Note: the PDK is modified. The flow below ran on IHP SG13G2 with a modified .lib file, in which the cells' delays, pin capacitances and power were randomly rescaled. The results are therefore not those of the original IHP SG13G2. The other PDK files (.lef, .gds, wire RC) are unchanged.

[src/rtl/ws2812_pkg.sv]
`default_nettype none
// ============================================================================
//  Module      : ws2812_pkg
//  Description : Shared types and constants for the WS2812 serializer slice.
//                Pixel layout is GRB, green first on the wire.
//  Revision    : 1.0 - initial release
// ============================================================================
package ws2812_pkg;

    localparam int BITS_PER_PIXEL = 24;
    localparam int BIT_PERIOD     = 14;

    typedef enum logic [1:0] {
        ST_IDLE  = 2'd0,
        ST_SHIFT = 2'd1,
        ST_LATCH = 2'd2
    } state_t;

    typedef struct packed {
        logic [7:0] g;
        logic [7:0] r;
        logic [7:0] b;
    } pixel_t;

endpackage
`default_nettype wire

[src/rtl/ws2812_bit_sync.sv]
`default_nettype none
// ============================================================================
//  Module      : ws2812_bit_sync
//  Description : Bit-boundary detection and registered LED data output mux.
//                o_rise marks the first clk of every bit period (wave_one
//                rising). o_dout follows the selected waveform one clk later.
//  Ports       : clk, reset (sync, active-low)
//                i_wave_one / i_wave_zero : generator waveforms
//                i_drive   : 1 = output a waveform this cycle, 0 = force low
//                i_sel_bit : data bit choosing wave_one (1) or wave_zero (0)
//                o_rise    : combinational bit-period start strobe
//                o_dout    : registered LED data line
//  Revision    : 1.0 - initial release
// ============================================================================
module ws2812_bit_sync (
    input  logic clk,
    input  logic reset,
    input  logic i_wave_one,
    input  logic i_wave_zero,
    input  logic i_drive,
    input  logic i_sel_bit,
    output logic o_rise,
    output logic o_dout
);

    logic r_wave_one_d;
    logic r_dout;

    assign o_rise = i_wave_one & ~r_wave_one_d;
    assign o_dout = r_dout;

    always_ff @(posedge clk) begin
        if (!reset) begin
            r_wave_one_d <= 1'b0;
            r_dout       <= 1'b0;
        end else begin
            r_wave_one_d <= i_wave_one;
            r_dout       <= i_drive & (i_sel_bit ? i_wave_one : i_wave_zero);
        end
    end

endmodule
`default_nettype wire

[src/rtl/ws2812_serializer.sv]
`default_nettype none
// ============================================================================
//  Module      : ws2812_serializer
//  Description : Shifts 24-bit GRB pixels MSB first onto a WS2812 data line,
//                NUM_LEDS pixels per frame, followed by a low latch gap of
//                LATCH_PERIODS bit periods and a frame_done pulse.
//  Ports       : clk, reset (sync, active-low)
//                i_wave_one / i_wave_zero : bit waveforms from the generator
//                i_pix_data / i_pix_valid / o_pix_ready : pixel handshake
//                o_dout       : registered LED data line
//                o_busy       : frame in progress (shift or latch)
//                o_frame_done : one-clk pulse at the end of the latch gap
//                o_underrun   : one-clk pulse when a mid-frame pixel is late
//  Revision    : 1.0 - initial release
// ============================================================================
module ws2812_serializer
    import ws2812_pkg::*;
#(
    parameter int NUM_LEDS      = 8,
    parameter int LATCH_PERIODS = 40,
    parameter int CNT_W         = 8
) (
    input  logic        clk,
    input  logic        reset,
    input  logic        i_wave_one,
    input  logic        i_wave_zero,
    input  logic [23:0] i_pix_data,
    input  logic        i_pix_valid,
    output logic        o_pix_ready,
    output logic        o_dout,
    output logic        o_busy,
    output logic        o_frame_done,
    output logic        o_underrun
);

    localparam logic [4:0]       c_LAST_BIT   = 5'(BITS_PER_PIXEL - 1);
    localparam logic [CNT_W-1:0] c_LAST_LED   = CNT_W'(NUM_LEDS - 1);
    localparam logic [CNT_W-1:0] c_LAST_LATCH = CNT_W'(LATCH_PERIODS - 1);

    state_t           r_state;
    logic [23:0]      r_shreg;
    logic [4:0]       r_bit_idx;
    logic [CNT_W-1:0] r_led_cnt;
    logic [CNT_W-1:0] r_latch_cnt;
    logic             r_busy;
    logic             r_frame_done;
    logic             r_underrun;

    pixel_t w_pix;
    logic   w_rise;
    logic   w_last_bit;
    logic   w_more_leds;
    logic   w_xfer;
    logic   w_sel_bit;
    logic   w_drive;

    assign w_pix       = i_pix_data;
    assign w_last_bit  = (r_bit_idx == c_LAST_BIT);
    assign w_more_leds = (r_led_cnt < c_LAST_LED);

    // Ready only exists on a bit boundary, so a waiting pixel is held until
    // the exact clk at which its first bit period begins.
    assign o_pix_ready = w_rise & ((r_state == ST_IDLE) |
                                   ((r_state == ST_SHIFT) & w_last_bit & w_more_leds));
    assign w_xfer      = o_pix_ready & i_pix_valid;

    // The bit shown on the line must already reflect the transition being
    // taken on this clk, otherwise the first clk of each period would carry
    // the previous bit.
    assign w_sel_bit = w_xfer                          ? w_pix.g[7]  :
                       (w_rise & (r_state == ST_SHIFT)) ? r_shreg[22] :
                                                          r_shreg[23];

    // Drive the waveform whenever the block will be shifting after this clk:
    // a transfer starts/continues a pixel, and the final rise of the last
    // bit (frame end or underrun) turns the line off immediately.
    assign w_drive = w_xfer | ((r_state == ST_SHIFT) & ~(w_rise & w_last_bit));

    ws2812_bit_sync u_bit_sync (
        .clk         (clk),
        .reset       (reset),
        .i_wave_one  (i_wave_one),
        .i_wave_zero (i_wave_zero),
        .i_drive     (w_drive),
        .i_sel_bit   (w_sel_bit),
        .o_rise      (w_rise),
        .o_dout      (o_dout)
    );

    always_ff @(posedge clk) begin
        if (!reset) begin
            r_state      <= ST_IDLE;
            r_shreg      <= '0;
            r_bit_idx    <= '0;
            r_led_cnt    <= '0;
            r_latch_cnt  <= '0;
            r_busy       <= 1'b0;
            r_frame_done <= 1'b0;
            r_underrun   <= 1'b0;
        end else begin
            r_frame_done <= 1'b0;
            r_underrun   <= 1'b0;
            case (r_state)
                ST_IDLE: begin
                    if (w_xfer) begin
                        r_shreg   <= w_pix;
                        r_bit_idx <= '0;
                        r_led_cnt <= '0;
                        r_busy    <= 1'b1;
                        r_state   <= ST_SHIFT;
                    end
                end
                ST_SHIFT: begin
                    if (w_rise) begin
                        if (!w_last_bit) begin
                            r_shreg   <= {r_shreg[22:0], 1'b0};
                            r_bit_idx <= r_bit_idx + 5'd1;
                        end else if (w_xfer) begin
                            r_shreg   <= w_pix;
                            r_bit_idx <= '0;
                            r_led_cnt <= r_led_cnt + CNT_W'(1);
                        end else begin
                            // Either the frame is complete or the next pixel
                            // was not offered in time; both end in the gap.
                            r_underrun  <= w_more_leds;
                            r_latch_cnt <= '0;
                            r_state     <= ST_LATCH;
                        end
                    end
                end
                ST_LATCH: begin
                    if (w_rise) begin
                        if (r_latch_cnt == c_LAST_LATCH) begin
                            r_frame_done <= 1'b1;
                            r_busy       <= 1'b0;
                            r_state      <= ST_IDLE;
                        end else begin
                            r_latch_cnt <= r_latch_cnt + CNT_W'(1);
                        end
                    end
                end
                default: begin
                    r_busy  <= 1'b0;
                    r_state <= ST_IDLE;
                end
            endcase
        end
    end

    assign o_busy       = r_busy;
    assign o_frame_done = r_frame_done;
    assign o_underrun   = r_underrun;

endmodule
`default_nettype wire

[config.mk]
export PLATFORM = ihp-sg13g2
export DESIGN_NAME = ws2812_serializer
export DESIGN_NICKNAME = d
export VERILOG_FILES = /design/src/rtl/ws2812_pkg.sv /design/src/rtl/ws2812_bit_sync.sv /design/src/rtl/ws2812_serializer.sv
export SDC_FILE = /design/constraint.sdc
export NUM_CORES = 1
export LEC_CHECK = 0
export BUFFER_PORTS_ARGS = -buffer_cell sg13g2_buf_4
export CAP_MARGIN = 20
export CORE_ASPECT_RATIO = 2
export CORE_MARGIN = 22
export CORE_UTILIZATION = 30
export DETAILED_ROUTE_END_ITERATION = 12
export LIB_FILES = /design/modified/sg13g2_stdcell_typ_1p20V_25C.lib
export PLACE_DENSITY = 0.44
export SETUP_SLACK_MARGIN = 0.05
export SLEW_MARGIN = 15
export SYNTH_ARGS = -nofsm -noshare
export SYNTH_HDL_FRONTEND = slang
export SYNTH_SLANG_ARGS = --single-unit
[constraint.sdc]
create_clock -name clk -period 2.7 [get_ports clk]
set_input_delay 0.54 -clock clk [delete_from_list [all_inputs] [get_ports clk]]
set_output_delay 0.54 -clock clk [all_outputs]
set_load 0.005 [all_outputs]
[ihp-sg13g2_excerpts/config.mk]
# Some lines of ihp-sg13g2/config.mk
# The design's config.mk overrides what is set with ?=.
export DONT_USE_CELLS += \
sg13g2_lgcp_1 \
sg13g2_sighold \
sg13g2_slgcp_1 \
sg13g2_dfrbp_2
export CORE_MARGIN ?= 17.5
export PLACE_DENSITY ?= 0.65
export MIN_ROUTING_LAYER    ?= Metal2
export MAX_ROUTING_LAYER    ?= Metal5
[ihp-sg13g2_excerpts/tech.lef]
# Some lines of ihp-sg13g2/lef/sg13g2_tech.lef
LAYER Metal1
  TYPE ROUTING ;
  DIRECTION HORIZONTAL ;
  PITCH 0.42 ;
  WIDTH 0.16 ;
END Metal1
LAYER Metal2
  TYPE ROUTING ;
  DIRECTION VERTICAL ;
  PITCH 0.48 ;
  WIDTH 0.20 ;
END Metal2
LAYER Metal3
  TYPE ROUTING ;
  DIRECTION HORIZONTAL ;
  PITCH 0.42 ;
  WIDTH 0.20 ;
END Metal3
LAYER Metal4
  TYPE ROUTING ;
  DIRECTION VERTICAL ;
  PITCH 0.48 ;
  WIDTH 0.20 ;
END Metal4
LAYER Metal5
  TYPE ROUTING ;
  DIRECTION HORIZONTAL ;
  PITCH 0.42 ;
  WIDTH 0.20 ;
END Metal5
# Some lines of ihp-sg13g2/lef/sg13g2_stdcell.lef
SITE CoreSite
  CLASS CORE ;
  SIZE 0.48 BY 3.78 ;
END CoreSite
[ihp-sg13g2_excerpts/setRC.tcl]
# Some lines of ihp-sg13g2/setRC.tcl
# kohm/um and pF/um, for estimates until the routed wires are extracted.
set_layer_rc -layer Metal2 -resistance 2.53519E-03 -capacitance 1.69121E-04
set_layer_rc -layer Metal3 -resistance 1.54329E-03 -capacitance 1.82832E-04
set_layer_rc -layer Metal4 -resistance 6.31424E-04 -capacitance 1.66454E-04
set_layer_rc -layer Metal5 -resistance 6.84051E-04 -capacitance 8.57431E-05
set_wire_rc -signal -resistance 2.07259E-03 -capacitance 1.73072E-04
set_wire_rc -clock -resistance 2.48603E-03 -capacitance 1.44812E-04
[ihp-sg13g2_excerpts/modified/cells.lib]
/* Modified .lib (not the original IHP SG13G2 values) */
/* An excerpt, not the whole library; the values are the modified ones that the flow read. It holds,
   for a selection of cell families, the type with the most total area after synthesis of run 1. It
   also covers part of the worst setup path after layout of run 1. Delay tables are given for some
   arcs of that path, cut to the rows and columns near its slews and loads. Further tables are
   examples, with their first few index points only. Everything else is left out. */
/* /design/modified/sg13g2_stdcell_typ_1p20V_25C.lib (modified) */
library (sg13g2_stdcell_typ_1p20V_25C) {
  delay_model : table_lookup;
  capacitive_load_unit (1,pf);
  leakage_power_unit : "1pW";
  time_unit : "1ns";
  voltage_unit : "1V";
  nom_voltage : 1.2;
  power_lut_template (POWER_7x7ds1) {
    variable_1 : input_transition_time;
    variable_2 : total_output_net_capacitance;
  }
  lu_table_template (TIMING_DELAY_7x7ds1) {
    variable_1 : input_net_transition;
    variable_2 : total_output_net_capacitance;
  }
  power_lut_template (passive_POWER_7x1ds1) {
    variable_1 : input_transition_time;
  }
  cell (sg13g2_a21oi_1) {
    area : 9.072;
    pin (Y) {
      direction : "output";
      function : "!((A1*A2)+B1)";
      timing () {
        related_pin : "A1";
        timing_sense : negative_unate;
        timing_type : combinational;
        cell_rise (TIMING_DELAY_7x7ds1) {
          index_1 ("0.0186, 0.0966");
          index_2 ("0.001, 0.0234");
          values ( \
            "0.0389355, 0.148323", \
            "0.0602977, 0.175264" \
          );
        }
      }
    }
    pin (A1) {
      direction : "input";
      capacitance : 0.0029235;
    }
    pin (A2) {
      direction : "input";
      capacitance : 0.00295801;
    }
    pin (B1) {
      direction : "input";
      capacitance : 0.00279194;
    }
  }
  cell (sg13g2_a221oi_1) {
    area : 14.5152;
    cell_leakage_power : 197.32;
    pin (Y) {
      direction : "output";
      function : "!((A1*A2)+(B1*B2)+C1)";
      internal_power () {
        related_pin : "C1";
        rise_power (POWER_7x7ds1) {
          index_1 ("0.0186, 0.0966");
          index_2 ("0.001, 0.0234");
          values ( \
            "0.00246615, 0.00267292", \
            "0.00237133, 0.00251477" \
          );
        }
      }
    }
    pin (A1) {
      direction : "input";
      capacitance : 0.00287755;
    }
    pin (A2) {
      direction : "input";
      capacitance : 0.0029124;
    }
    pin (B1) {
      direction : "input";
      capacitance : 0.00283679;
    }
    pin (B2) {
      direction : "input";
      capacitance : 0.00292997;
    }
    pin (C1) {
      direction : "input";
      capacitance : 0.00277022;
    }
  }
  cell (sg13g2_and2_1) {
    area : 9.072;
    cell_leakage_power : 159.628;
    pin (X) {
      direction : "output";
      function : "(A*B)";
      timing () {
        related_pin : "A";
        timing_sense : positive_unate;
        timing_type : combinational;
        cell_rise (TIMING_DELAY_7x7ds1) {
          index_1 ("0.0186, 0.0966");
          index_2 ("0.001, 0.0234");
          values ( \
            "0.078894, 0.160748", \
            "0.1172, 0.200212" \
          );
        }
      }
    }
    pin (A) {
      direction : "input";
      capacitance : 0.0030765;
    }
    pin (B) {
      direction : "input";
      capacitance : 0.00306871;
    }
  }
  cell (sg13g2_buf_2) {
    area : 9.072;
    cell_leakage_power : 232.378;
    pin (X) {
      direction : "output";
      function : "A";
    }
    pin (A) {
      direction : "input";
      capacitance : 0.00295976;
    }
  }
  cell (sg13g2_buf_4) {
    area : 14.5152;
    pin (X) {
      direction : "output";
      function : "A";
      timing () {
        related_pin : "A";
        timing_sense : positive_unate;
        timing_type : combinational;
        cell_rise (TIMING_DELAY_7x7ds1) {
          index_1 ("0.0186, 0.0966, 0.174, 0.3294");
          index_2 ("0.001, 0.0936, 0.156");
          values ( \
            "0.0566902, 0.117178, 0.152395", \
            "0.0900496, 0.151483, 0.186518", \
            "0.113655, 0.177067, 0.211966", \
            "0.148813, 0.216518, 0.250534" \
          );
        }
      }
    }
    pin (A) {
      direction : "input";
      capacitance : 0.00418343;
    }
  }
  cell (sg13g2_dfrbpq_1) {
    area : 48.9888;
    cell_leakage_power : 525.831;
    pin (Q) {
      direction : "output";
      function : "IQ";
      timing () {
        related_pin : "CLK";
        timing_sense : non_unate;
        timing_type : rising_edge;
        cell_rise (TIMING_DELAY_7x7ds1) {
          index_1 ("0.0186, 0.0966");
          index_2 ("0.0234, 0.039");
          values ( \
            "0.263652, 0.315198", \
            "0.309045, 0.360729" \
          );
        }
      }
    }
    pin (CLK) {
      direction : "input";
      capacitance : 0.00362828;
      internal_power () {
        rise_power (passive_POWER_7x1ds1) {
          index_1 ("0.0186, 0.0966, 0.174");
          values ( \
            "0.012041, 0.0116199, 0.0116487" \
          );
        }
      }
    }
    pin (D) {
      direction : "input";
      capacitance : 0.0018597;
    }
    pin (RESET_B) {
      direction : "input";
      capacitance : 0.00666352;
    }
    ff (IQ,IQN) {
      clear : "RESET_B'";
      clocked_on : "CLK";
      next_state : "D";
    }
  }
  cell (sg13g2_inv_1) {
    area : 5.4432;
    cell_leakage_power : 93.8748;
    pin (Y) {
      direction : "output";
      function : "!(A)";
      timing () {
        related_pin : "A";
        timing_sense : negative_unate;
        timing_type : combinational;
        cell_rise (TIMING_DELAY_7x7ds1) {
          index_1 ("0.0186, 0.0966, 0.174");
          index_2 ("0.001, 0.0234, 0.039");
          values ( \
            "0.0207703, 0.0857459, 0.129418", \
            "0.0402317, 0.128653, 0.174065", \
            "0.0499539, 0.16264, 0.213349" \
          );
        }
      }
    }
    pin (A) {
      direction : "input";
      capacitance : 0.00326889;
    }
  }
  cell (sg13g2_mux2_1) {
    area : 18.144;
    cell_leakage_power : 236.485;
    pin (X) {
      direction : "output";
      function : "(!S*A0)+(S*A1)";
      timing () {
        related_pin : "A0";
        timing_sense : positive_unate;
        timing_type : combinational;
        cell_rise (TIMING_DELAY_7x7ds1) {
          index_1 ("0.0186, 0.0966");
          index_2 ("0.001, 0.0234");
          values ( \
            "0.0793178, 0.150218", \
            "0.114972, 0.186207" \
          );
        }
      }
    }
    pin (A0) {
      direction : "input";
      capacitance : 0.00300299;
    }
    pin (A1) {
      direction : "input";
      capacitance : 0.00311538;
    }
    pin (S) {
      direction : "input";
      capacitance : 0.00545433;
    }
  }
  cell (sg13g2_nand2_1) {
    area : 7.2576;
    cell_leakage_power : 72.3086;
    pin (Y) {
      direction : "output";
      function : "!(A*B)";
      timing () {
        related_pin : "A";
        timing_sense : negative_unate;
        timing_type : combinational;
        cell_fall (TIMING_DELAY_7x7ds1) {
          index_1 ("0.0966, 0.174, 0.3294, 0.6408");
          index_2 ("0.001, 0.0234");
          values ( \
            "0.040757, 0.127511", \
            "0.050645, 0.154922", \
            "0.0641672, 0.198009", \
            "0.0833433, 0.261588" \
          );
        }
      }
    }
    pin (A) {
      direction : "input";
      capacitance : 0.00297251;
    }
    pin (B) {
      direction : "input";
      capacitance : 0.00306746;
    }
  }
  cell (sg13g2_nor2_1) {
    area : 7.2576;
    pin (Y) {
      direction : "output";
      function : "!(A+B)";
      timing () {
        related_pin : "B";
        timing_sense : negative_unate;
        timing_type : combinational;
        cell_rise (TIMING_DELAY_7x7ds1) {
          index_1 ("0.0966, 0.174, 0.3294");
          index_2 ("0.001, 0.0234, 0.039");
          values ( \
            "0.0653165, 0.227571, 0.328587", \
            "0.0791551, 0.264823, 0.36728", \
            "0.098041, 0.33025, 0.4433" \
          );
        }
      }
    }
    pin (A) {
      direction : "input";
      capacitance : 0.00340556;
    }
    pin (B) {
      direction : "input";
      capacitance : 0.00326935;
    }
  }
  cell (sg13g2_nor3_1) {
    area : 9.072;
    cell_leakage_power : 81.7723;
    pin (Y) {
      direction : "output";
      function : "!(A+B+C)";
    }
    pin (A) {
      direction : "input";
      capacitance : 0.0033723;
    }
    pin (B) {
      direction : "input";
      capacitance : 0.00338493;
    }
    pin (C) {
      direction : "input";
      capacitance : 0.00324661;
    }
  }
  cell (sg13g2_o21ai_1) {
    area : 9.072;
    cell_leakage_power : 162.099;
    pin (Y) {
      direction : "output";
      function : "!((A1+A2)*B1)";
      timing () {
        related_pin : "A1";
        timing_sense : negative_unate;
        timing_type : combinational;
        cell_rise (TIMING_DELAY_7x7ds1) {
          index_1 ("0.0186, 0.0966");
          index_2 ("0.001, 0.0234, 0.039");
          values ( \
            "0.0741941, 0.248226, 0.367392", \
            "0.105837, 0.284196, 0.403676" \
          );
        }
      }
      internal_power () {
        related_pin : "B1";
        rise_power (POWER_7x7ds1) {
          index_1 ("0.0186, 0.0966, 0.174");
          index_2 ("0.001, 0.0234");
          values ( \
            "0.00148448, 0.00193465", \
            "0.00135005, 0.00172776", \
            "0.00148002, 0.00160096" \
          );
        }
      }
    }
    pin (A1) {
      direction : "input";
      capacitance : 0.0043493;
    }
    pin (A2) {
      direction : "input";
      capacitance : 0.00430937;
    }
    pin (B1) {
      direction : "input";
      capacitance : 0.00414042;
    }
  }
  cell (sg13g2_or3_1) {
    area : 12.7008;
    cell_leakage_power : 114.608;
    pin (X) {
      direction : "output";
      function : "(A+B+C)";
      timing () {
        related_pin : "A";
        timing_sense : positive_unate;
        timing_type : combinational;
        cell_rise (TIMING_DELAY_7x7ds1) {
          index_1 ("0.0186, 0.0966");
          index_2 ("0.001, 0.0234, 0.039");
          values ( \
            "0.075531, 0.15467, 0.205811", \
            "0.123367, 0.202968, 0.254062" \
          );
        }
      }
    }
    pin (A) {
      direction : "input";
      capacitance : 0.00316496;
    }
    pin (B) {
      direction : "input";
      capacitance : 0.00308371;
    }
    pin (C) {
      direction : "input";
      capacitance : 0.00293176;
    }
  }
  cell (sg13g2_tiehi) {
    area : 7.2576;
    cell_leakage_power : 51.6788;
    pin (L_HI) {
      direction : "output";
      function : "1";
    }
  }
}
The following results are with the modified .lib, not the original.
* After elaboration in Yosys (flattened, before gate mapping)
Index checks and enable logic that the tools add are counted.
** Storage, ports and cells
- Bits in registers :: 52
- Output and inout port bits :: 5
- Logic and storage cells :: 87
** Cells by class
- Add/subtract/negate cells :: 3
- Magnitude comparators :: 1
- Eq/ne operators :: 12
- Muxes and demuxes :: 34
- Bitwise gates (word level) :: 17
- Reduce and logical (&&, ||, !) cells :: 10
** Operator list (count)
- 24-bit 2-to-1 mux :: 3
- 8-bit 2-to-1 mux :: 9
- 24-bit case mux with 2 select lines :: 1
- 8-bit case mux with 2 select lines :: 2
- 8-bit by 1-bit adder with 8-bit output (second input constant) :: 2
- 2-bit != test (second input constant) :: 8
- 5-bit 2-to-1 mux :: 3
- 2-bit 2-to-1 mux :: 6
- 6-bit AND reduction :: 2
- 5-bit case mux with 2 select lines :: 1
- 1-bit AND :: 9
- 8-bit by 6-bit == test with 1-bit output (second input constant) :: 1
- 8-bit by 3-bit less-than comparator with 1-bit output (second input constant) :: 1
- 1-bit 2-to-1 mux :: 7
- 1-bit inverter :: 6
- 2-bit case mux with 3 select lines :: 1
- 5-bit by 1-bit adder with 5-bit output (second input constant) :: 1
- 5-bit == test (second input constant) :: 1
- 5-bit AND reduction :: 1
- 5-bit OR reduction :: 1
- 4-bit AND reduction :: 1
- 2-bit nonzero test :: 2
- 1-bit case mux with 3 select lines :: 1
- 3-bit AND reduction :: 1
- 5 further kinds :: 6

* Depth between registers and ports, before layout
Gate-level depths: netlist of run 1.
- Depth in word-level cells :: 10
- Mapped depth :: 7
- Mapped depth without buffers :: 5

* Modules after synthesis
Synthesis of run 1 repeated with hierarchy kept, for this count alone.
** Unflattened totals
- Cell total of the unflattened synthesis :: 346
- Area, all modules :: 5390.5 sq um
** By module, submodules not included
- ws2812_serializer :: times used 1, cells each 339, area each 5236.2 sq um, seq. area each 2449.4 sq um
- ws2812_bit_sync :: times used 1, cells each 7, area each 154.2 sq um, seq. area each 98.0 sq um

* Worst setup path after synthesis of run 1
OpenSTA, ideal clock, no wires.
- Path type :: input-to-reg
- Start point :: input port i_wave_one
- End point :: register r_shreg[12]
- Setup time :: 0.160 ns
- Arrival :: 1.221 ns
- Required time :: 2.540 ns
- Slack :: 1.319 ns
- Stages on the path :: 6
- Path buffers :: 2
- Cell sequence :: nand2b_1 nor2_1 a221oi_1 buf_2 buf_2 a221oi_1
** Between the ends
- Longest elaborated chain between the ends :: 7
- Elaborated cells on any way between the ends :: 9
- Those cells by class :: 1 x eq/ne; 4 x mux; 3 x bitwise; 1 x reduce/logical
** RTL lines
- start: declaration :: RTL line ws2812_serializer.sv:25 : input logic i_wave_one,
- 1-bit AND * :: RTL line ws2812_bit_sync.sv:29 : assign o_rise = i_wave_one & ~r_wave_one_d;
- 1-bit AND :: RTL line ws2812_serializer.sv:63 : assign o_pix_ready = w_rise & ((r_state == ST_IDLE) |
- 1-bit AND :: RTL line ws2812_serializer.sv:65 : assign w_xfer = o_pix_ready & i_pix_valid;
- 24-bit 2-to-1 mux (3 in a row)
- 24-bit case mux with 2 select lines
- end signal: assignment :: RTL line ws2812_serializer.sv:106 : r_shreg <= w_pix;
- end signal: assignment :: RTL line ws2812_serializer.sv:116 : r_shreg <= {r_shreg[22:0], 1'b0};
- end signal: assignment :: RTL line ws2812_serializer.sv:119 : r_shreg <= w_pix;
- end: declaration :: RTL line ws2812_serializer.sv:41 : logic [23:0] r_shreg;
Every way passes the cells marked *; elsewhere a longest branch is shown, timed or not. The select of a mux whose other input is x is not followed.
A chain may end at the register's enable or synchronous reset.

* Worst setup path after layout of run 1
- Start point :: register r_bit_idx[2]
- End point :: output port o_pix_ready
** Between the ends
- Longest elaborated chain between the ends :: 5
** RTL lines
- start: declaration :: RTL line ws2812_serializer.sv:42 : logic [4:0] r_bit_idx;
- start signal: assignment :: RTL line ws2812_serializer.sv:117 : r_bit_idx <= r_bit_idx + 5'd1;
- 5-bit == test :: RTL line ws2812_serializer.sv:58 : assign w_last_bit = (r_bit_idx == c_LAST_BIT);
- 1-bit AND (2 in a row) :: RTL line ws2812_serializer.sv:64 : ((r_state == ST_SHIFT) & w_last_bit & w_more_leds));
- 1-bit OR :: RTL line ws2812_serializer.sv:63
- 1-bit AND :: RTL line ws2812_serializer.sv:63
- end: declaration :: RTL line ws2812_serializer.sv:29 : output logic o_pix_ready,
Every way passes these cells.

* Cells and area after synthesis of run 1, for the excerpt's cell types
** Cells by type
- dfrbpq_1 :: count 52, area 2547.4 sq um
- o21ai_1 :: count 44, area 399.2 sq um
- a221oi_1 :: count 27, area 391.9 sq um
- inv_1 :: count 60, area 326.6 sq um
- a21oi_1 :: count 22, area 199.6 sq um
- nand2_1 :: count 19, area 137.9 sq um
- nor3_1 :: count 12, area 108.9 sq um
- nor2_1 :: count 14, area 101.6 sq um
- buf_2 :: count 8, area 72.6 sq um
- and2_1 :: count 6, area 54.4 sq um
- buf_4 :: count 3, area 43.5 sq um
- or3_1 :: count 3, area 38.1 sq um
- mux2_1 :: count 1, area 18.1 sq um
- tiehi :: count 1, area 7.3 sq um
- types not in the excerpt (20) :: count 55, area 629.5 sq um
- all cells :: count 327, area 5076.6 sq um

* Cell delays on the worst setup path of the routed design of run 1
Loads are pin plus wire capacitance. Wire resistance can move a delay away from a plain table lookup.
** Start of the path
- Path type :: reg-to-output
- Clock arrival at the launching flip-flop :: 0.1443 ns
** Arc by arc
- dfrbpq_1 :: pins CLK to Q, transitions rise to rise, wire delay to the input 0.0000 ns, input slew 0.0274 ns, fanout 5, output load 0.0276 pF, arc delay 0.2824 ns, output arrival 0.4266 ns
- nand3b_1 :: pins B to Y, transitions rise to fall, wire delay to the input 0.0003 ns, input slew 0.1400 ns, fanout 4, output load 0.0206 pF, arc delay 0.1723 ns, output arrival 0.5993 ns
- nor2_1 :: pins B to Y, transitions fall to rise, wire delay to the input 0.0003 ns, input slew 0.1533 ns, fanout 5, output load 0.0321 pF, arc delay 0.3116 ns, output arrival 0.9112 ns
- nand2_1 :: pins A to Y, transitions rise to fall, wire delay to the input 0.0003 ns, input slew 0.3139 ns, fanout 2, output load 0.0085 pF, arc delay 0.1067 ns, output arrival 1.0183 ns
- a21oi_1 :: pins A1 to Y, transitions fall to rise, wire delay to the input 0.0000 ns, input slew 0.0811 ns, fanout 1, output load 0.0098 pF, arc delay 0.1005 ns, output arrival 1.1188 ns
- buf_4 :: pins A to X, transitions rise to rise, wire delay to the input 0.0002 ns, input slew 0.1012 ns, fanout 1, output load 0.0090 pF, arc delay 0.0968 ns, output arrival 1.2158 ns
** At the end point
- Arrival :: 1.2160 ns
- Required time :: 2.1600 ns
- Slack :: 0.9440 ns

The following results are with the modified .lib, not the original.
==> results.json, run 1 <==
{
  "start_kind": "register",
  "grt_pass1_vias": 2556,
  "first_pass_iters": 4,
  "diodes": 0,
  "fin_total_pwr_mw": 1.825,
  "p_int_mw": 1.489,
  "skew_ps": 3.671,
  "core_area_um2": 16630,
  "dr.first_iter.drc_count": 85,
  "fin_nets": 452,
  "viasPerCell": 5.727,
  "netlist_top_cells_area": "dfrbpq_1 50%, o21ai_1 7.9%, a221oi_1 7.7%",
  "path_clk_slew_ps": 30,
  "final_cell_area_um2": 6160,
  "peakVddDrop_uv": 2112,
  "dp_hpwl_mm": 7.973,
  "grt_overflow": 0,
  "status": "completed",
  "ys.flop_type": "dfrbpq_1",
  "worst_pin_slew_ps": 458.0,
  "gp_congestion": 0.4950,
  "ioPinCount": 34,
  "cts_buffers": 9,
  "grt_antenna_before_repair": 0,
  "p_clk_frac": 0.263,
  "yosys.cell_types.count": 34,
  "postCtsHoldBufs": 0,
  "final-setup-viol-count": 0,
  "p_seq_frac": 0.665,
  "synth_top_area_frac": 0.5018,
  "num_vias": 2434,
  "sw_frac_of_total": 0.1838,
  "syn_avg_cell_area_um2": 15.53,
  "setup-tns-final_ps": 0,
  "grt_max_degree": 9,
  "worst-r2r-cell-count": 5,
  "ys_warn_count": 1,
  "wl_mm": 10.18,
  "postCtsSetupBuffers": 0,
  "r2r-end": "r_latch_cnt[4]",
  "placed_cells": 412,
  "cts.sinks": 52,
  "worstHoldPathType": "reg2reg",
  "dieArea_um2": 31000,
  "grt_pass1_wl_mm": 16.26,
  "crit_path_max_incr_delay_ps": 310,
  "cts_resized": 0,
  "fin_crit_ps": 1756,
  "hold_viol": 0,
  "start_util": 0.3052,
  "die_y_um": 228.0,
  "drc": 0,
  "drv_cap": 0,
  "p_comb_frac": 0.072,
  "fmaxAchievable_mhz": 569.5,
  "power_switching_mw": 0.3355,
  "netlist_area_um2": 5077,
  "yosysSeqAreaShare": 0.5018,
  "rows": 48,
  "clockBufferDepth": 2,
  "cts_tree": "done",
  "drive_gt1_frac": 0.1318,
  "gr-usage-all-layers": 0.04884,
  "drv_fanout": 0,
  "startpoint": "r_bit_idx[2]",
  "required_ps": 2160,
  "reg2reg_from": "r_latch_cnt[1]",
  "placed_area_um2": 5890,
  "slowest_stage": "nor2_1",
  "taps": 0,
  "ant_nets": 0,
  "cp_max_fo": 5,
  "worst_slew_margin_rel": 0.8174,
  "power_density_nw_per_um2": 296.3,
  "crit_chain": "nand3b_1 -> nor2_1 -> nand2_1 -> a21oi_1 -> buf_4",
  "ctsRootBufferMaster": "buf_8",
  "r2r_slack_ps": 1060,
  "cp.arrival_ps": 1220,
  "port_buffers": 33,
  "critPathCapture": "o_pix_ready",
  "finalCritPeriodShare": 0.6504,
  "routedWlPerCell_um": 23.95,
  "end_kind": "primary output",
  "htreeDepth": 3,
  "instances_no_fill": 425,
  "p_leak_nw": 612.7,
  "netlist_instances": 327,
  "clk_latency_ps": 150,
  "maxSlewViolCount": 0,
  "synthToLayoutAreaGrowth_pct": 21.34,
  "rsz0062_at_grt": "no",
  "crit_type": "reg2out",
  "die_x_um": 136.0,
  "netlist.top_cell.by_area": "dfrbpq_1",
  "ys_ff_latch": 52
}
## per-layer routing
| metal | track usage | wire length (um) |
|---|---|---|
| Metal4 | 0.001972 | 424 |
| Metal5 | 0 | 8 |
| Metal3 | 0.06962 | 4275 |
| Metal2 | 0.1309 | 5472 |
## final cells by class
class	instances	area, um^2
Inverter	60	326.6
Fill cell	1127	10470
Timing Repair Buffer	50	602.4
Tie cell	52	377.4
Clock buffer	13	270.3
Sequential cell	52	2547
Multi-Input combinational cell	198	2036
## Yosys cell counts (2+ instances only)
cell type / instances
nor2_1: 14
o21ai_1: 44
buf_4: 3
a221oi_1: 27
a21oi_1: 22
buf_2: 8
nand4_1: 4
nor2_2: 2
or3_1: 3
buf_1: 4
and2_1: 6
nor3_1: 12
nor4_2: 3
nand2_1: 19
and4_1: 3
dfrbpq_1: 52
nand3_1: 6
nor2b_2: 2
a22oi_1: 2
and3_1: 2
nor4_1: 4
nand2b_1: 6
nand3b_1: 3
nor2b_1: 3
inv_1: 60
or2_1: 4
a21o_1: 2
## worst min path at each step
stage                             from           end  slack (ps)  cells past startpoint
after global placement    r_led_cnt[3]  r_led_cnt[3]         310                      2
after global routing      r_led_cnt[3]  r_led_cnt[3]         340                      2
final                     r_led_cnt[3]  r_led_cnt[3]         320                      2
after detailed placement  r_led_cnt[3]  r_led_cnt[3]         320                      2
after CTS                 r_led_cnt[3]  r_led_cnt[3]         330                      2
after floorplan           r_led_cnt[2]  r_led_cnt[2]         300                      2
## sequential cells by signal, summed over array words and instances, names as in the netlist
register and flops:
r_shreg 24, r_latch_cnt 8, r_led_cnt 8, r_bit_idx 5
r_state 2, o_busy 1, o_frame_done 1, o_underrun 1
u_bit_sync.o_dout 1, u_bit_sync.r_wave_one_d 1
## cell usage in the layout, fill, tap and decap left out
master / n
inv_1: 60
dfrbpq_1: 52
tiehi: 52
o21ai_1: 44
buf_4: 37
a221oi_1: 27
a21oi_1: 22
nand2_1: 19
buf_1: 17
nor2_1: 14
nor3_1: 12
buf_8: 9
nand2b_1: 6
and2_1: 6
nand3_1: 6
or2_1: 4
nand4_1: 4
nor4_1: 4
nand3b_1: 3
or3_1: 3
nor4_2: 3
nor2b_1: 3
and4_1: 3
and3_1: 2
nor2_2: 2
nor2b_2: 2
a21o_1: 2
a22oi_1: 2
nand2b_2: 1
nor3_2: 1
a21oi_2: 1
or4_1: 1
mux2_1: 1
## worst max-delay path, delay by kind of cell, from the launching register on
family / cells / cell delay, ps
simple gates: 3 / 590
flops: 1 / 280
compound gates: 1 / 100
buf+inv: 1 / 100
## metrics by stage
step	hold WS, ps	utilization	setup slack [ps]
floorplan	301.6	-	1319
detailed placement	316.4	0.3541	849.9
global placement	314.4	0.3541	911.0
CTS	329.3	0.3703	893.8
finish	324.8	0.3703	944.0
global route	339.1	0.3703	765.7
## kinds of logic after synthesis
family / Yosys count / synth area share
mux: 1 / 0.003574
simple gates: 99 / 0.1901
flops: 52 / 0.5018
buf+inv: 76 / 0.09578
other cells: 1 / 0.001430
compound gates: 98 / 0.2073
## power groups by stage
stage / sequential (mW) / combinational (mW) / clock [mW]
floorplan: 1.22 / 0.0843 / 0
global placement: 1.22 / 0.131 / 0
detailed placement: 1.22 / 0.131 / 0
CTS: 1.21 / 0.132 / 0.500
global route: 1.22 / 0.149 / 0.529
finish: 1.21 / 0.131 / 0.481
(Power assumes the default switching activity.)
==> run 2: changes to the inputs <==
==> constraint.sdc (replaced) <==
create_clock -name clk -period 1.7 [get_ports clk]
set_input_delay 0.34 -clock clk [delete_from_list [all_inputs] [get_ports clk]]
set_output_delay 0.34 -clock clk [all_outputs]
set_load 0.005 [all_outputs]
The following results are with the modified .lib, not the original.
==> run 2 against run 1 <==
Compared with the run above: global-route usage rose by 0.21 points; critical path type unchanged; largest power group unchanged; clock skew grew 1.1 ps; register-to-register slack lost 830 ps; wire length is 4.3% higher; worst setup slack lost 770 ps; final cell count rose by 3.8%; final area grew 2.2%.
==> results.json, run 2 (same netlist as run 1, synthesis figures left out) <==
{
  "start_kind": "register",
  "grt_pass1_vias": 2572,
  "required_ps": 1360,
  "seqCellArea_um2": 2547,
  "core_area_um2": 16630,
  "fin_nets": 468,
  "wl_mm": 10.62,
  "grt_overflow": 0,
  "dp_hpwl_mm": 8.358,
  "viasPerCell": 5.710,
  "num_vias": 2518,
  "rows": 48,
  "p_leak_nw": 609.2,
  "start_util": 0.3052,
  "grt_antenna_before_repair": 0,
  "end_kind": "primary output",
  "top_register": "r_shreg",
  "multi_input_area_um2": 2041,
  "drive_gt1_frac": 0.1383,
  "cp_max_fo": 7,
  "dieArea_um2": 31000,
  "rsz0062_at_grt": "no",
  "die_y_um": 228.0,
  "cp.arrival_ps": 1190,
  "first_pass_iters": 5,
  "largest_reg_flops": 24,
  "clockBufferDepth": 2,
  "drc": 0,
  "setup_slack_ps": 174.7,
  "cts_tree": "done",
  "peakVddDrop_uv": 3262,
  "final-setup-viol-count": 0,
  "worst_slew_margin_rel": 0.8937,
  "routedWlPerCell_um": 24.07,
  "path_clk_slew_ps": 30,
  "die_x_um": 136.0,
  "final_cell_area_um2": 6292,
  "setup-tns-final_ps": 0,
  "drv_fanout": 0,
  "gr-usage-all-layers": 0.05090,
  "port_buffers": 33,
  "worstHoldPathType": "reg2reg",
  "diodes": 0,
  "cts_buffers": 9,
  "fillers": 1114,
  "clk_latency_ps": 150,
  "drv_cap": 0,
  "cts.sinks": 52,
  "mostFrequentLayoutCell": "inv_1",
  "preCtsSetupSlack_ps": 197.8,
  "taps": 0,
  "dr.first_iter.drc_count": 138,
  "finalCritPeriodShare": 0.8973,
  "htreeDepth": 3,
  "hold_viol": 0,
  "grt_pass1_wl_mm": 16.83,
  "largest_registers": "r_shreg (24), r_latch_cnt (8), r_led_cnt (8)",
  "crit_type": "reg2out",
  "ctsRootBufferMaster": "buf_8",
  "gp_congestion": 0.4970,
  "skew_ps": 4.801,
  "worst_pin_slew_ps": 266.6,
  "status": "completed",
  "placed_area_um2": 5995,
  "ioPinCount": 34,
  "fmaxAchievable_mhz": 655.6,
  "worst-r2r-cell-count": 6,
  "final_cell_mix": "60 x inv_1, 52 x dfrbpq_1, 52 x tiehi",
  "synthToLayoutAreaGrowth_pct": 23.95,
  "grt_max_degree": 9,
  "maxSlewViolCount": 0,
  "power_density_nw_per_um2": 460.1,
  "ant_nets": 0,
  "fin_crit_ps": 1525,
  "min_path_cells": 1
}
## run 2: through the flow
step	util	total power [mW]	std cells	hold WS (ps)
after floorplan	-	2.067	378	301.6
after global placement	0.3604	2.159	425	323.0
after detailed placement	0.3604	2.159	425	326.0
after CTS	0.3766	2.933	438	336.6
after global routing	0.3783	3.005	441	339.7
final	0.3783	2.895	441	331.3
## run 2: routing by layer
| layer | wire length, um | GRT usage | up-vias |
|---|---|---|---|
| Metal1 | - | - | 1356 |
| Metal2 | 5888 | 0.1405 | 1108 |
| Metal3 | 4274 | 0.06938 | 52 |
| Metal4 | 426 | 0.002123 | 2 |
| Metal5 | 26 | 0 | - |
## run 2: cell type report
| type | instances | area share |
|---|---|---|
| Clock buffer | 13 | 0.04296 |
| Inverter | 60 | 0.05190 |
| Multi-Input combinational cell | 198 | 0.3244 |
| Sequential cell | 52 | 0.4048 |
| Tie cell | 52 | 0.05998 |
| Timing Repair Buffer | 66 | 0.1159 |
## run 2: worst max-delay path, stage by stage, from the launching register on
cell	delay, ps
dfrbpq_1	330
nand2b_2	160
nor4_2	250
nand2_1	100
a21oi_1	100
buf_4	90
## run 2: worst paths after layout
kind | startpoint | to | slack (ps)
setup / recovery | r_state[0] | o_pix_ready | 170
hold / removal | r_led_cnt[7] | r_led_cnt[7] | 330
setup reg to reg | r_state[0] | r_shreg[5] | 230
hold reg to reg | r_led_cnt[7] | r_led_cnt[7] | 330
## run 2: what timing repair did
item / in CTS / in global routing
setup buffers: 0 / 3
endpoints found under the setup margin: 0 / 7
hold buffers: 0 / 0
gates resized for setup: 0 / 2
## run 2: power breakdown
group | switching (mW) | total, mW | internal (mW)
clock | 0.362 | 0.753 | 0.391
sequential | 0.0287 | 1.93 | 1.90
combinational | 0.135 | 0.214 | 0.0781
==> run 3: changes to the inputs <==
==> constraint.sdc (replaced) <==
create_clock -name clk -period 1.7 [get_ports clk]
set_input_delay 0.34 -clock clk [delete_from_list [all_inputs] [get_ports clk]]
set_output_delay 0.34 -clock clk [all_outputs]
set_load 0.1 [all_outputs]
The following results are with the modified .lib, not the original.
==> run 3 against run 2 <==
Compared with the run above: worst setup slack lost 34 ps; clock skew grew 0.53 ps; non-clock buffer count is the same; maximum frequency shrank 2.2%; combinational power grew 12%; clock-buffer cell count is the same; global-route usage shrank 0.063 points; utilization shrank 0.076 points; critical path depth is the same; final area shrank 0.20%; critical path type unchanged; critical endpoint unchanged; largest cell class unchanged.
==> results.json, run 3 (same netlist as run 1, synthesis figures left out) <==
{
  "status": "completed",
  "dieArea_um2": 31000,
  "mostFrequentLayoutCell": "inv_1",
  "path_clk_slew_ps": 30,
  "synthToLayoutAreaGrowth_pct": 23.70,
  "setup-tns-final_ps": 0,
  "top_register": "r_shreg",
  "postCtsSetupBuffers": 0,
  "worst_pin_slew_ps": 258.5,
  "grt_max_degree": 9,
  "crit_chain": "or3_1 -> nor4_2 -> nand2_1 -> a21oi_1 -> buf_4",
  "fin_nets": 468,
  "gr-usage-all-layers": 0.05027,
  "dp_hpwl_mm": 8.298,
  "p_leak_nw": 610.8,
  "ant_nets": 0,
  "die_x_um": 136.0,
  "routedWlPerCell_um": 23.74,
  "largest_reg_flops": 24,
  "peakVddDrop_uv": 3547,
  "cts.sinks": 52,
  "port_buffers": 33,
  "end_kind": "primary output",
  "cts_buffers": 9,
  "drv_fanout": 0,
  "grt_antenna_before_repair": 0,
  "gp_congestion": 0.4945,
  "num_vias": 2524,
  "drive_gt1_frac": 0.1293,
  "cts_tree": "done",
  "ctsRootBufferMaster": "buf_8",
  "crit_family": "simple AND/OR/NAND/NOR gates",
  "worst_slew_margin_rel": 0.8969,
  "start_kind": "register",
  "crit_type": "reg2out",
  "clk_latency_ps": 150,
  "finalCritPeriodShare": 0.9171,
  "fmaxAchievable_mhz": 641.4,
  "htreeDepth": 3,
  "cp.arrival_ps": 1220,
  "viasPerCell": 5.723,
  "rsz0062_at_grt": "yes",
  "skew_ps": 5.335,
  "final-setup-viol-count": 0,
  "power_density_nw_per_um2": 466.1,
  "clockBufferDepth": 2,
  "grt_pass1_vias": 2660,
  "largest_registers": "r_shreg (24), r_latch_cnt (8), r_led_cnt (8)",
  "start_util": 0.3052,
  "fillers": 1116,
  "required_ps": 1360,
  "drc": 0,
  "crit_path_max_incr_delay_ps": 270,
  "ioPinCount": 34,
  "rows": 48,
  "dr.first_iter.drc_count": 92,
  "taps": 0,
  "wl_mm": 10.47,
  "slowest_stage": "nor4_2",
  "maxSlewViolCount": 0,
  "final_cell_mix": "60 x inv_1, 52 x dfrbpq_1, 52 x tiehi",
  "grt_pass1_wl_mm": 16.78,
  "hold_viol": 0,
  "drv_cap": 0,
  "cp_max_fo": 4,
  "grt_overflow": 0,
  "diodes": 0,
  "core_area_um2": 16630,
  "worstHoldPathType": "reg2reg",
  "fin_total_pwr_mw": 2.927,
  "first_pass_iters": 4,
  "fin_crit_ps": 1559,
  "critPathBufInv": 1,
  "die_y_um": 228.0
}
## run 3: repair_timing
item	CTS	global route
hold buffers	0	0
resized for setup	0	1
endpoints found under the setup margin	0	1
hold endpoints to repair	0	0
## run 3: final timing paths
check / depth (start not counted) / endpoint / startpoint / slack (ps)
hold / removal: 2 / r_led_cnt[3] / r_led_cnt[3] / 330
setup / recovery: 5 / o_pix_ready / r_led_cnt[4] / 140
hold reg to reg: 2 / r_led_cnt[3] / r_led_cnt[3] / 330
setup reg to reg: 5 / r_latch_cnt[1] / r_led_cnt[4] / 170
## run 3: worst reg2reg max path, stage by stage (launching register included)
cell      delay (ps)
dfrbpq_1         210
or3_1            240
or3_1            260
o21ai_1          260
nand2b_1         250
o21ai_1          160
## run 3: final cells by class
class	count	area, um^2	share of cell area
clock buffer	13	270.3	0.04305
inverter	60	326.6	0.05201
multi-input combinational	198	2039	0.3248
sequential	52	2547	0.4057
tie	52	377.4	0.06010
timing repair buffer	66	718.5	0.1144
## run 3: routing by layer
metal / vias up / routed length [um] / global-route usage
Metal1: 1352 / - / -
Metal2: 1127 / 5660 / 0.1333
Metal3: 45 / 4438 / 0.07267
Metal4: 0 / 369 / 0.002123
Metal5: - / 0 / 0
## run 3: power breakdown
part           switching, mW  internal, mW  total, mW
sequential            0.0265          1.90       1.93
combinational          0.160        0.0799      0.240
clock                  0.370         0.391      0.762
total                  0.557          2.37       2.93
## run 3: through the flow
| step | util | hold slack [ps] | cell area, um^2 | std cells | setup slack (ps) |
|---|---|---|---|---|---|
| finish | 0.3775 | 326.8 | 6280 | 441 | 140.9 |
| global route | 0.3775 | 342.3 | 6280 | 441 | 44.57 |
| CTS | 0.3773 | 329.8 | 6276 | 441 | 114.4 |
| detailed placement | 0.3610 | 319.3 | 6006 | 428 | 167.8 |
| global placement | 0.3610 | 319.2 | 6006 | 428 | 169.8 |
| floorplan | - | 301.6 | 5447 | 378 | 134.8 |
